<file path="config.mk">
export PLATFORM = ihp-sg13g2
export DESIGN_NAME = seq_alu
export DESIGN_NICKNAME = d
export VERILOG_FILES = /design/src/rtl/seq_alu.sv
export SDC_FILE = /design/constraint.sdc
export NUM_CORES = 1
export LEC_CHECK = 0
export BUFFER_PORTS_ARGS = -buffer_cell sg13g2_buf_2
export CORE_ASPECT_RATIO = 1.5
export CORE_MARGIN = 20
export CORE_UTILIZATION = 30
export CTS_CLUSTER_DIAMETER = 50
export CTS_CLUSTER_SIZE = 4
export DETAILED_ROUTE_END_ITERATION = 10
export PLACE_DENSITY = 0.54
export SYNTH_ARGS = -nofsm -noshare
export SYNTH_HDL_FRONTEND = slang
export SYNTH_SLANG_ARGS = --single-unit
</file>
<file path="constraint.sdc">
create_clock -name clock -period 4.2 [get_ports clock]
set_input_delay 0.42 -clock clock [delete_from_list [all_inputs] [get_ports clock]]
set_output_delay 0.42 -clock clock [all_outputs]
set_load 0.1 [all_outputs]
</file>
<file path="src/rtl/seq_alu.sv">
`default_nettype none
// ============================================================================
//  Module   : seq_alu
//  Brief    : Multi-cycle signed ALU. Add/sub in one cycle; shift-add multiply
//             and restoring divide over WIDTH iterations, start/busy/done.
//  Revision : 1.0  initial release
// ============================================================================
module seq_alu #(
    parameter int WIDTH = 6
) (
    input  logic               clock,
    input  logic               reset,
    input  logic               start,
    input  logic [WIDTH-1:0]   a,
    input  logic [WIDTH-1:0]   b,
    input  logic [1:0]         func,
    output logic               busy,
    output logic               done,
    output logic [2*WIDTH-1:0] out,
    output logic               overflow,
    output logic               div_by_zero
);
    localparam int                 c_cnt_w   = $clog2(WIDTH + 1);
    localparam logic [1:0]         c_st_idle = 2'd0;
    localparam logic [1:0]         c_st_run  = 2'd1;
    localparam logic [1:0]         c_st_fix  = 2'd2;
    localparam logic [WIDTH-1:0]   c_min     = {1'b1, {(WIDTH-1){1'b0}}};
    localparam logic [c_cnt_w-1:0] c_last    = c_cnt_w'(WIDTH - 1);

    logic [1:0]         r_state;
    logic [1:0]         w_state_next;
    logic [c_cnt_w-1:0] r_cnt;
    logic               r_is_div;
    logic               r_neg_res;
    logic               r_neg_rem;
    logic               r_b_zero;
    logic               r_ovf_case;
    logic [WIDTH-1:0]   r_a_raw;
    logic [WIDTH:0]     r_opnd;
    logic [WIDTH:0]     r_hi;
    logic [WIDTH-1:0]   r_lo;
    logic               r_done;
    logic [2*WIDTH-1:0] r_out;
    logic               r_ovf;
    logic               r_dbz;

    logic               w_accept;
    logic [WIDTH:0]     w_a_ext;
    logic [WIDTH:0]     w_b_ext;
    logic [WIDTH:0]     w_a_mag;
    logic [WIDTH:0]     w_b_mag;
    logic [WIDTH-1:0]   w_as_res;
    logic               w_as_ovf;
    logic [WIDTH+1:0]   w_mul_sum;
    logic [WIDTH:0]     w_div_shift;
    logic [WIDTH+1:0]   w_div_diff;
    logic               w_div_ge;
    logic [2*WIDTH-1:0] w_prod;
    logic [2*WIDTH-1:0] w_mul_res;
    logic [WIDTH-1:0]   w_quo;
    logic [WIDTH-1:0]   w_rem;
    logic [2*WIDTH-1:0] w_div_res;

    assign w_accept = (r_state == c_st_idle) && start;

    // One extra bit so that the magnitude of the most negative value fits.
    assign w_a_ext = {a[WIDTH-1], a};
    assign w_b_ext = {b[WIDTH-1], b};
    assign w_a_mag = a[WIDTH-1] ? -w_a_ext : w_a_ext;
    assign w_b_mag = b[WIDTH-1] ? -w_b_ext : w_b_ext;

    assign w_as_res = func[0] ? (a - b) : (a + b);
    assign w_as_ovf = func[0]
                    ? ((a[WIDTH-1] != b[WIDTH-1]) && (w_as_res[WIDTH-1] != a[WIDTH-1]))
                    : ((a[WIDTH-1] == b[WIDTH-1]) && (w_as_res[WIDTH-1] != a[WIDTH-1]));

    // Multiply: r_hi accumulates, r_lo holds the multiplier and collects low product bits.
    assign w_mul_sum = {1'b0, r_hi} + (r_lo[0] ? {1'b0, r_opnd} : {(WIDTH+2){1'b0}});

    // Divide: r_hi is the partial remainder, r_lo shifts dividend out and quotient in.
    assign w_div_shift = {r_hi[WIDTH-1:0], r_lo[WIDTH-1]};
    assign w_div_diff  = {1'b0, w_div_shift} - {1'b0, r_opnd};
    assign w_div_ge    = !w_div_diff[WIDTH+1];

    assign w_prod    = {r_hi[WIDTH-1:0], r_lo};
    assign w_mul_res = r_neg_res ? -w_prod : w_prod;
    assign w_quo     = r_neg_res ? -r_lo : r_lo;
    assign w_rem     = r_neg_rem ? -r_hi[WIDTH-1:0] : r_hi[WIDTH-1:0];
    assign w_div_res = r_b_zero ? {{WIDTH{1'b1}}, r_a_raw} : {w_quo, w_rem};

    always_ff @(posedge clock) begin
        if (reset) begin
            r_state <= c_st_idle;
        end else begin
            r_state <= w_state_next;
        end
    end

    always_comb begin
        w_state_next = r_state;
        case (r_state)
            c_st_idle: if (start && func[1]) w_state_next = c_st_run;
            c_st_run:  if (r_cnt == c_last)  w_state_next = c_st_fix;
            c_st_fix:  w_state_next = c_st_idle;
            default:   w_state_next = c_st_idle;
        endcase
    end

    always_comb begin
        busy = 1'b0;
        if (r_state != c_st_idle) busy = 1'b1;
    end

    always_ff @(posedge clock) begin
        if (reset) begin
            r_cnt      <= '0;
            r_is_div   <= 1'b0;
            r_neg_res  <= 1'b0;
            r_neg_rem  <= 1'b0;
            r_b_zero   <= 1'b0;
            r_ovf_case <= 1'b0;
            r_a_raw    <= '0;
            r_opnd     <= '0;
            r_hi       <= '0;
            r_lo       <= '0;
            r_done     <= 1'b0;
            r_out      <= '0;
            r_ovf      <= 1'b0;
            r_dbz      <= 1'b0;
        end else begin
            r_done <= 1'b0;
            if (w_accept) begin
                if (!func[1]) begin
                    r_out  <= {{WIDTH{w_as_res[WIDTH-1]}}, w_as_res};
                    r_ovf  <= w_as_ovf;
                    r_dbz  <= 1'b0;
                    r_done <= 1'b1;
                end else begin
                    r_is_div   <= func[0];
                    r_neg_res  <= a[WIDTH-1] ^ b[WIDTH-1];
                    r_neg_rem  <= a[WIDTH-1];
                    r_b_zero   <= (b == '0);
                    r_ovf_case <= (a == c_min) && (b == '1);
                    r_a_raw    <= a;
                    r_cnt      <= '0;
                    r_hi       <= '0;
                    if (func[0]) begin
                        r_lo   <= w_a_mag[WIDTH-1:0];
                        r_opnd <= w_b_mag;
                    end else begin
                        r_lo   <= w_b_mag[WIDTH-1:0];
                        r_opnd <= w_a_mag;
                    end
                end
            end else if (r_state == c_st_run) begin
                r_cnt <= r_cnt + c_cnt_w'(1);
                if (r_is_div) begin
                    r_hi <= w_div_ge ? w_div_diff[WIDTH:0] : w_div_shift;
                    r_lo <= {r_lo[WIDTH-2:0], w_div_ge};
                end else begin
                    r_hi <= w_mul_sum[WIDTH+1:1];
                    r_lo <= {w_mul_sum[0], r_lo[WIDTH-1:1]};
                end
            end else if (r_state == c_st_fix) begin
                r_out  <= r_is_div ? w_div_res : w_mul_res;
                r_ovf  <= r_is_div && r_ovf_case;
                r_dbz  <= r_is_div && r_b_zero;
                r_done <= 1'b1;
            end
        end
    end

    assign done        = r_done;
    assign out         = r_out;
    assign overflow    = r_ovf;
    assign div_by_zero = r_dbz;

endmodule
`default_nettype wire
</file>
======== Word-level counts from Yosys, hierarchy flattened ========
Cells that the tools add are included.
operators by class
  add/sub/neg operators ................... 10
  eq/ne operators ......................... 13
  mux-type cells .......................... 44
  bitwise operators ....................... 1
  reductions and logical operators ........ 17
operators by type and width
  operator             count
  $mux 12              7
  $mux 7               9
  $mux 6               8
  $mux 1               14
  $neg 7->7            2
  $eq 6x6->1 const B   2
  $neg 12->12          1
  $neg 6->6            2
  $mux 3               3
  $add 7x7->8          1
  $ne 2x2->1 const B   4
  $sub 7x7->8          1
  $logic_and 1x1->1    7
  $add 6x6->6          1
  $logic_not 6->1      1
  $reduce_and 2->1     3
  $reduce_bool 2->1    3
  $sub 6x6->6          1
  $mux 2               2
  $pmux 2 s2           1
  $add 3x1->3 const B  1
  $eq 3x3->1 const B   1
  $reduce_and 3->1     1
  $eq 2x1->1 const B   1
  other kinds (7)      8
storage, ports and cells
  bits in registers ....................... 51
  input bits .............................. 17
  output and inout port bits .............. 16

======== Longest topological paths before layout ========
Gate-level depths: netlist (run 1).
  word-level depth ........................ 7
  mapped depth ............................ 10
  mapped depth without buffers ............ 8

======== Worst setup path after synthesis (run 1) ========
Ideal clock, no wire load.
  path type ............................... input to register
  from .................................... input b[1]
  to ...................................... register r_out[10], in the netlist out[10]
  setup time .............................. 0.128 ns
  arrival ................................. 1.605 ns
  path slack .............................. 2.467 ns
  cell stages on the path ................. 9
  cells stage by stage .................... buf_16 nor3_2 nor2_2 xnor2_1 nor2_1 or3_1 a221oi_1 xnor2_1 o21ai_1
between the ends
  word-level cells in the longest chain between the ends .. 4
ends and longest elaborated chain
  item                                               line  text
  start, declared                                    15    input logic [WIDTH-1:0] b,
  $add 6x6->6 / $sub 6x6->6 (equally long branches)  72    assign w_as_res = func[0] ? (a - b) : (a + b);
  $mux 6 *                                           72
  $mux 12 *                                          133   if (!func[1]) begin
  $mux 12 *                                          132   if (w_accept) begin
  end signal, assigned                               134   r_out <= {{WIDTH{w_as_res[WIDTH-1]}}, w_as_res};
  end signal, assigned                               165   r_out <= r_is_div ? w_div_res : w_mul_res;
  end, declared                                      43    logic [2*WIDTH-1:0] r_out;
Mark *: on every way between the ends. The rest lies on a longest branch, timed or not. The select of a mux whose other input is x is not followed.
A chain may end at the register's enable or synchronous reset.

======== Final worst setup path (run 1) ========
  from .................................... input func[0]
  to ...................................... register r_out[9], in the netlist out[9]
between the ends
  word-level cells in the longest chain between the ends .. 3
ends and longest elaborated chain
  item             line  text
  start, declared  16    input logic [1:0] func,
  $mux 6           72
  $mux 12          133
  $mux 12          132
Every way passes these cells. The select of a mux whose other input is x is not followed.

==> flow_metrics.env, run 1 <==
export IMPL_fin_cells=658
export IMPL_rr_worst_depth=8
export IMPL_drt_iter0_markers=234
export IMPL_die_h_microns=233
export IMPL_routed_wl_microns=16900
export IMPL_io_buffers=32
export IMPL_cp_end_kind="register"
export IMPL_ys_seq_elements=49
export IMPL_whs_path_depth=2
export IMPL_fp_dieW_microns=169
export IMPL_yosysTopAreaCell="dfrbpq_1"
export IMPL_worstSetupStartpointType="input port"
export IMPL_ir_drop_mv=2.70
export IMPL_cts_made_buffers=9
export IMPL_drcViolationCount=0
export IMPL_hold_path_class="register to register"
export IMPL_outcome="completed"
export IMPL_cp_data_required_time_ns=4.25
export IMPL_numClockSinks=49
export IMPL_path_max_fanout=8
export IMPL_n_tap_cell=0
export IMPL_antenna_found_initial=0
export IMPL_finalSetupViolations=0
export IMPL_dpl_hpwl_microns=14100
export IMPL_synth_cell_types=33
export IMPL_track_usage_pct=5.93
export IMPL_wl_metal2_microns=9560
export IMPL_highest_layer="Metal4"
export IMPL_post_cts_setup_buffer_count=0
export IMPL_vias_per_cell=6.06
export IMPL_max_slew_worst_pin_slew_ns=0.456
export IMPL_synth_top_area_share_pct=32.1
export IMPL_wl_per_cell_microns=25.8
export IMPL_num_vias=3985
export IMPL_start_util_pct=30.8
export IMPL_wl_metal3_microns=6130
export IMPL_fmax_ghz=0.459
export IMPL_gr_total_overflow=0
export IMPL_dp_cells=642
export IMPL_grt_first_pass_wirelength_microns=26000
export IMPL_synth_area_leaders="dfrbpq_1 (32%), nand2_1 (8.2%), o21ai_1 (8.2%)"
export IMPL_final_period_utilization_pct=51.8
export IMPL_p_leak_nw=1020
export IMPL_h_tree_depth=3
export IMPL_clock_path_buffers=2
export IMPL_fin_skew_ns=0.00356
export IMPL_p_per_area_nw_per_um2=144
export IMPL_syn_avg_cell_area_sq_um=12.9
export IMPL_dr_pass1_iters=4
export IMPL_nNetsFinal=670
export IMPL_io_pins=33
export IMPL_relSlewSlack_pct=81.8
export IMPL_seq_area_frac_synth_pct=32.1
export IMPL_min_period_ns=2.18
export IMPL_final_max_slew_violation_count=0
export IMPL_ant_nets=0
export IMPL_coreArea_sq_um=24300
export IMPL_n_antenna_cell=0
export IMPL_die_area_sq_um=39400
export IMPL_grt_pass1_vias=3920
export IMPL_syn_inst=580
export IMPL_synth_commonest_cells="nand2_1 (85), o21ai_1 (68), nor2_1 (58)"
export IMPL_area_delta_synth_final_pct=8.27
export IMPL_rows=50
export IMPL_clk_latency_ns=0.18
export IMPL_syn_area_sq_um=7480
export IMPL_yosys_warnings=1
export IMPL_cts_root_buf="buf_8"
export IMPL_cap_violations=0
export IMPL_path_class="input port to register"
export IMPL_hold_viol_final=0
export IMPL_post_cts_resized=0
export IMPL_cts_tree="done"
export IMPL_clk_pin_slew_ns=0.03
export IMPL_synthMostInstantiatedCell="nand2_1"
export IMPL_hold_buffers=0
export IMPL_cp_data_arrival_time_ns=2.23
export IMPL_fin_setup_tns_ns=0
export IMPL_dr_wl_metal4_microns=1260
export IMPL_drive_gt1_share_pct=6.69
export IMPL_yosys_most_used_dff="dfrbpq_1"
export IMPL_gp_congestion=0.503
export IMPL_grt_start_max_net_pins=9
export IMPL_drv_fanout=0
export IMPL_rsz0062_at_grt="no"
## where the power goes
part           switching (mW)  total [mW]  internal [mW]
combinational           0.138       0.204         0.0665
clock                   0.127       0.290          0.163
sequential             0.0131       0.668          0.655
## final cells by class
cell class | count | area [sq um]
clock buffers | 9 | 212
clock inverters | 7 | 38.1
fillers | 1712 | 16200
inverters | 15 | 81.6
multi-input cells | 459 | 4440
flip-flops and latches | 49 | 2400
tie cells | 49 | 356
repair buffers | 70 | 566
## per-layer routing
layer   vias to the layer above  GRT usage [%]
Metal2                     1770           16.9
Metal1                     2093              -
Metal3                      122           7.64
Metal5                        -              0
Metal4                        0          0.369
## metrics by stage
step / hold slack (ns) / setup slack [ns] / utilization [%] / power, mW / instance area [sq um]
after global routing: 0.306 / 1.87 / 33.3 / 1.21 / 8100
final: 0.290 / 2.02 / 33.3 / 1.16 / 8100
after global placement: 0.284 / 1.90 / 32.3 / 0.877 / 7850
after CTS: 0.298 / 2.05 / 33.3 / 1.17 / 8100
after floorplan: 0.271 / 2.47 / - / 0.832 / 7830
after detailed placement: 0.289 / 1.84 / 32.3 / 0.879 / 7850
## final timing paths
| kind | start | endpoint | slack [ns] |
|---|---|---|---|
| max | func[0] | out[9]$_SDFFE_PP0P_ | 2.02 |
| min | r_opnd[2]$_SDFFE_PP0P_ | r_opnd[2]$_SDFFE_PP0P_ | 0.29 |
| max reg2reg | r_lo[5]$_SDFFE_PP0P_ | r_hi[2]$_SDFFE_PP0P_ | 2.55 |
| min reg2reg | r_opnd[2]$_SDFFE_PP0P_ | r_opnd[2]$_SDFFE_PP0P_ | 0.29 |
## critical path, cell delays in order
cell	delay, ns
buf_2	0.06
buf_1	0.13
buf_1	0.18
inv_1	0.09
o21ai_1	0.06
xor2_1	0.23
o21ai_1	0.14
and2_1	0.12
a221oi_1	0.24
xnor2_1	0.44
o21ai_1	0.12
## cells in the final DEF, fill, tap and decap left out, drive strengths merged, types with 17 or more instances in the layout
cell,netlist,layout
a21oi,54,54
a22oi,17,17
buf,56,79
dfrbpq,49,49
inv,15,22
nand2,85,85
nor2,59,59
nor2b,19,19
nor3,19,19
o21ai,68,68
tiehi,1,49
xnor2,37,37
xor2,18,18
## logic make-up (layout without fill, tap and decap cells)
logic type                after synthesis  in the layout  synth area share (%)
AOI/OAI and AO/OA                     153            153                  19.9
xor gates and xnor gates               55             55                  10.7
buffers and inverters                  71            101                  8.39
DFF                                    49             49                  32.1
muxes                                   7              7                  1.70
other                                   1             49                0.0970
and+or+nand+nor                       244            244                  27.1
## sequential cells by signal, indices dropped and copies added, names as in the netlist, 2 cells and up
name     count
out         12
r_a_raw      5
r_cnt        3
r_hi         7
r_lo         6
r_opnd       6
r_state      2
No activity file was read; power rests on OpenSTA's default activity.
==> inputs of run 2 (changes only) <==
--- a/config.mk
+++ b/config.mk
@@ -12,7 +12,7 @@
 export CTS_CLUSTER_DIAMETER = 50
 export CTS_CLUSTER_SIZE = 4
 export DETAILED_ROUTE_END_ITERATION = 10
-export PLACE_DENSITY = 0.54
+export PLACE_DENSITY = 0.56
 export SYNTH_ARGS = -nofsm -noshare
 export SYNTH_HDL_FRONTEND = slang
 export SYNTH_SLANG_ARGS = --single-unit
==> constraint.sdc (replaced) <==
create_clock -name clock -period 1.9 [get_ports clock]
set_input_delay 0.19 -clock clock [delete_from_list [all_inputs] [get_ports clock]]
set_output_delay 0.19 -clock clock [all_outputs]
set_load 0.1 [all_outputs]
==> run 2 against run 1 <==
Sequential share of layout area shrank 0.29 points. Clock skew rose by 0.0011 ns. Worst hold slack got worse by 0.10 ns. Critical path depth is 3 lower. Total power increased by 120%. Setup slack worse by 1.7 ns. Non-clock buffer count increased by 10. Critical endpoint is now out[11]$_SDFFE_PP0P_. Largest cell class unchanged.
==> flow_metrics.env, run 2 (synthesized netlist as in run 1, its figures left out) <==
export IMPL_outcome="completed"
export IMPL_worstSetupStartpointType="register"
export IMPL_min_period_ns=1.61
export IMPL_vias_per_cell=6.09
export IMPL_hold_buffers=0
export IMPL_die_area_sq_um=39400
export IMPL_drcViolationCount=0
export IMPL_grt_start_max_net_pins=9
export IMPL_hold_viol_final=0
export IMPL_track_usage_pct=6.16
export IMPL_cp_data_arrival_time_ns=1.65
export IMPL_post_cts_resized=0
export IMPL_timing_final_ws_setup_ns=0.294
export IMPL_cp_data_required_time_ns=1.95
export IMPL_cts_made_buffers=9
export IMPL_critPathTopFamily="simple AND/OR/NAND/NOR gates"
export IMPL_p_per_area_nw_per_um2=316
export IMPL_routed_wl_microns=17400
export IMPL_finalSetupViolations=0
export IMPL_crit_chain="or4_1 > nor3_1 > nand2_1 > a21o_1 > a221oi_1 > o21ai_1 > a21o_1 > o21ai_1"
export IMPL_holdWs_ns=0.186
export IMPL_coreArea_sq_um=24300
export IMPL_path_max_fanout=7
export IMPL_gr_total_overflow=0
export IMPL_post_cts_setup_buffer_count=0
export IMPL_place_ws_ns=0.173
export IMPL_drv_fanout=0
export IMPL_fin_area_sq_um=8180
export IMPL_r2r_start="r_lo[1]$_SDFFE_PP0P_"
export IMPL_nNetsFinal=680
export IMPL_antenna_found_initial=0
export IMPL_dr_pass1_iters=4
export IMPL_h_tree_depth=3
export IMPL_n_tap_cell=0
export IMPL_clk_latency_ns=0.18
export IMPL_final_cell_mix="nand2_1 (85), o21ai_1 (68), nor2_1 (58)"
export IMPL_hold_path_class="input port to register"
export IMPL_slowest_stage="or4_1"
export IMPL_final_period_utilization_pct=84.5
export IMPL_fin_skew_ns=0.00471
export IMPL_ant_nets=0
export IMPL_fp_dieW_microns=169
export IMPL_rr_worst_depth=8
export IMPL_place_area_sq_um=7930
export IMPL_rows=50
export IMPL_dpl_hpwl_microns=14400
export IMPL_grt_first_pass_wirelength_microns=27100
export IMPL_num_vias=4070
export IMPL_fmax_ghz=0.623
export IMPL_area_delta_synth_final_pct=9.34
export IMPL_rsz0062_at_grt="no"
export IMPL_die_h_microns=233
export IMPL_reg2reg_slack_ns=0.29
export IMPL_cts_root_buf="buf_8"
export IMPL_io_pins=33
export IMPL_r2r_end="out[11]$_SDFFE_PP0P_"
export IMPL_p_leak_nw=1020
export IMPL_min_to="r_state[0]$_SDFFE_PP0P_"
export IMPL_final_max_slew_violation_count=0
export IMPL_drt_iter0_markers=253
export IMPL_cts_tree="done"
export IMPL_drive_gt1_share_pct=7.19
export IMPL_fin_setup_tns_ns=0
export IMPL_path_class="register to register"
export IMPL_clock_path_buffers=2
export IMPL_relSlewSlack_pct=85.0
export IMPL_io_buffers=32
export IMPL_hold_start="reset"
export IMPL_final_common_cell="nand2_1"
export IMPL_gp_congestion=0.512
export IMPL_grt_pass1_vias=3972
export IMPL_max_slew_worst_pin_slew_ns=0.377
export IMPL_slowest_delay_ns=0.30
export IMPL_largest_reg_flops=12
export IMPL_n_antenna_cell=0
export IMPL_numClockSinks=49
export IMPL_cap_violations=0
export IMPL_start_util_pct=30.8
export IMPL_clk_pin_slew_ns=0.03
export IMPL_cp_end_kind="register"
export IMPL_ir_drop_mv=2.31
export IMPL_whs_path_depth=2
export IMPL_worst_path_buf_inv=0
export IMPL_wl_per_cell_microns=26.0
export IMPL_total_power_mw=2.58
## run 2: changes by cell type in the layout (fill, tap and decap cells not counted)
cell / before / now
buf_2: 32 / 36
buf_1: 38 / 44
## run 2: how the worst max path moves through the flow
| stage | from | end | cells after the start |
|---|---|---|---|
| final | r_lo[1]$_SDFFE_PP0P_ | out[11]$_SDFFE_PP0P_ | 8 |
| after global placement | b[1] | out[8]$_SDFFE_PP0P_ | 8 |
| after CTS | r_lo[1]$_SDFFE_PP0P_ | out[11]$_SDFFE_PP0P_ | 8 |
| after floorplan | b[1] | out[10]$_SDFFE_PP0P_ | 9 |
| after detailed placement | b[0] | out[7]$_SDFFE_PP0P_ | 9 |
| after global routing | r_opnd[0]$_SDFFE_PP0P_ | r_hi[2]$_SDFFE_PP0P_ | 8 |
## run 2: area by class of cell
cell class / instances / area (sq um)
tie cells: 49 / 356
fillers: 1685 / 16100
flip-flops and latches: 49 / 2400
repair buffers: 80 / 646
clock inverters: 7 / 38.1
inverters: 15 / 81.6
multi-input cells: 459 / 4440
clock buffers: 9 / 212
## run 2: routing by layer
metal	global-route usage, %	wire length, microns
Metal5	0	22
Metal4	0.104	723
Metal3	7.79	6360
Metal2	18.0	10300
## run 2: power by group
| group | internal [mW] | total [mW] | switching [mW] |
|---|---|---|---|
| sequential | 1.45 | 1.48 | 0.0324 |
| combinational | 0.150 | 0.454 | 0.304 |
| clock | 0.360 | 0.647 | 0.286 |
## run 2: stage by stage
step / std cells / util, %
2_1_floorplan: 628 / -
5_1_grt: 668 / 33.6
6_report: 668 / 33.6
3_5_place_dp: 652 / 32.6
4_1_cts: 668 / 33.6
3_3_place_gp: 652 / 32.6
==> inputs of run 3 (changes only) <==
==> constraint.sdc (replaced) <==
create_clock -name clock -period 1.3 [get_ports clock]
set_input_delay 0.13 -clock clock [delete_from_list [all_inputs] [get_ports clock]]
set_output_delay 0.13 -clock clock [all_outputs]
set_load 0.1 [all_outputs]
==> run 3 against run 2 <==
The run now ends with setup timing unresolved. Maximum frequency is 14% higher. Cell area is 14% higher. Final cell count grew 16%. Setup slack lost 0.40 ns. First-iteration DRC count fell by 4.0%. Clock skew is 0.0011 ns lower. Combinational power increased by 86%. Global-route usage rose by 0.44 points. Flip-flop and latch count unchanged. Register-to-register slack got worse by 0.40 ns. Critical endpoint is now out[7]$_SDFFE_PP0P_.
==> flow_metrics.env, run 3 (synthesized netlist as in run 1, its figures left out) <==
export IMPL_largest_reg_flops=12
export IMPL_vias_per_cell=5.85
export IMPL_cts_tree="done"
export IMPL_start_util_pct=30.8
export IMPL_h_tree_depth=3
export IMPL_clk_pin_slew_ns=0.03
export IMPL_fin_cells=777
export IMPL_total_power_mw=3.93
export IMPL_regArea_sq_um=2410
export IMPL_clock_path_buffers=2
export IMPL_path_class="register to register"
export IMPL_drv_fanout=0
export IMPL_cp_data_required_time_ns=1.35
export IMPL_final_max_slew_violation_count=0
export IMPL_area_delta_synth_final_pct=24.5
export IMPL_p_per_area_nw_per_um2=422
export IMPL_violations="setup timing"
export IMPL_gr_total_overflow=0
export IMPL_worstSetupStartpointType="register"
export IMPL_grt_first_pass_wirelength_microns=29300
export IMPL_rsz0062_at_grt="yes"
export IMPL_drt_iter0_markers=243
export IMPL_cap_violations=0
export IMPL_path_max_fanout=3
export IMPL_use_metal2_pct=18.8
export IMPL_numClockSinks=49
export IMPL_antenna_found_initial=0
export IMPL_routed_wl_microns=18800
export IMPL_hold_path_class="input port to register"
export IMPL_p_leak_nw=962
export IMPL_n_tap_cell=0
export IMPL_max_slew_worst_pin_slew_ns=0.294
export IMPL_drive_gt1_share_pct=13.8
export IMPL_min_period_ns=1.41
export IMPL_wl_per_cell_microns=24.2
export IMPL_grtUsagemetal3_pct=8.38
export IMPL_nNetsFinal=789
export IMPL_cts_made_buffers=9
export IMPL_num_vias=4544
export IMPL_final_cell_mix="buf_1 (122), nand2_1 (81), o21ai_1 (68)"
export IMPL_drcViolationCount=0
export IMPL_grt_util_metal4_pct=0.530
export IMPL_relSlewSlack_pct=88.3
export IMPL_rows=50
export IMPL_fillers=1644
export IMPL_dp_cells=738
export IMPL_fin_skew_ns=0.00360
export IMPL_io_pins=33
export IMPL_coreArea_sq_um=24300
export IMPL_multiInputGateArea_sq_um=4560
export IMPL_ant_nets=0
export IMPL_dpl_hpwl_microns=15600
export IMPL_grt_start_max_net_pins=9
export IMPL_grt_busiest_layer="Metal2"
export IMPL_finalSetupViolations=15
export IMPL_cp_end_kind="register"
export IMPL_n_antenna_cell=0
export IMPL_io_buffers=32
export IMPL_die_area_sq_um=39400
export IMPL_ir_drop_mv=4.35
export IMPL_cp_data_arrival_time_ns=1.46
export IMPL_gp_congestion=0.511
export IMPL_die_h_microns=233
export IMPL_holdWs_ns=0.184
export IMPL_final_period_utilization_pct=108
export IMPL_dr_pass1_iters=4
export IMPL_timing_final_ws_setup_ns=-0.110
export IMPL_grt_pass1_vias=4403
export IMPL_outcome="complete, but fails checks"
export IMPL_place_ws_ns=-0.311
export IMPL_clk_latency_ns=0.18
export IMPL_hold_viol_final=0
export IMPL_cts_root_buf="buf_8"
export IMPL_track_usage_pct=6.60
export IMPL_fp_dieW_microns=169
export IMPL_final_common_cell="buf_1"
export IMPL_fmax_ghz=0.709
[run 3: per-stage QoR]
step	setup TNS, ns	util (%)	cell area [sq um]
after global placement	-2.16	35.6	8660
final	-0.865	38.3	9310
after floorplan	-0.999	-	7850
after detailed placement	-2.91	35.6	8660
after CTS	-0.787	37.2	9040
after global routing	-2.67	38.3	9310
[run 3: worst max-delay path, stage by stage (launching register included)]
cell	delay [ns]
dfrbpq_1	0.18
or4_1	0.24
buf_1	0.10
nor3_2	0.10
buf_2	0.12
a21oi_1	0.08
xnor2_1	0.12
o21ai_1	0.12
a22oi_1	0.08
or2_1	0.12
o21ai_1	0.04
[run 3: worst paths after layout]
kind                             endpoint  cells past startpoint                   from  slack [ns]
setup reg to reg      out[7]$_SDFFE_PP0P_                     10   r_lo[0]$_SDFFE_PP0P_       -0.11
hold reg to reg     r_cnt[2]$_SDFFE_PP0P_                      1  r_cnt[2]$_SDFFE_PP0P_        0.29
hold / removal    r_a_raw[4]$_SDFFE_PP0P_                      3                   a[4]        0.18
setup / recovery      out[7]$_SDFFE_PP0P_                     10   r_lo[0]$_SDFFE_PP0P_       -0.11
[run 3: repair_timing]
action	in CTS	in global routing
cloned	0	0
resized for setup	13	30
endpoints found under the setup margin	18	33
setup buffers	12	13
hold buffers	0	0
pin swaps	22	38
[run 3: final cells by class]
cell class              instances  share of cell area (%)
multi-input cells             459                    48.9
tie cells                      49                    3.82
flip-flops and latches         49                    25.9
inverters                      15                   0.897
clock inverters                 7                   0.409
clock buffers                   9                    2.28
repair buffers                189                    17.8
[run 3: routing by layer]
metal | wire length (microns) | vias to the layer above
Metal5 | 0 | -
Metal4 | 1270 | 0
Metal3 | 6880 | 183
Metal2 | 10700 | 2026
Metal1 | - | 2335
[run 3: where the power goes]
part           internal (mW)  total (mW)  switching (mW)
Sequential              2.12        2.15          0.0296
Clock                  0.526       0.943           0.416
Combinational          0.327       0.843           0.516
Total                   2.97        3.93           0.961
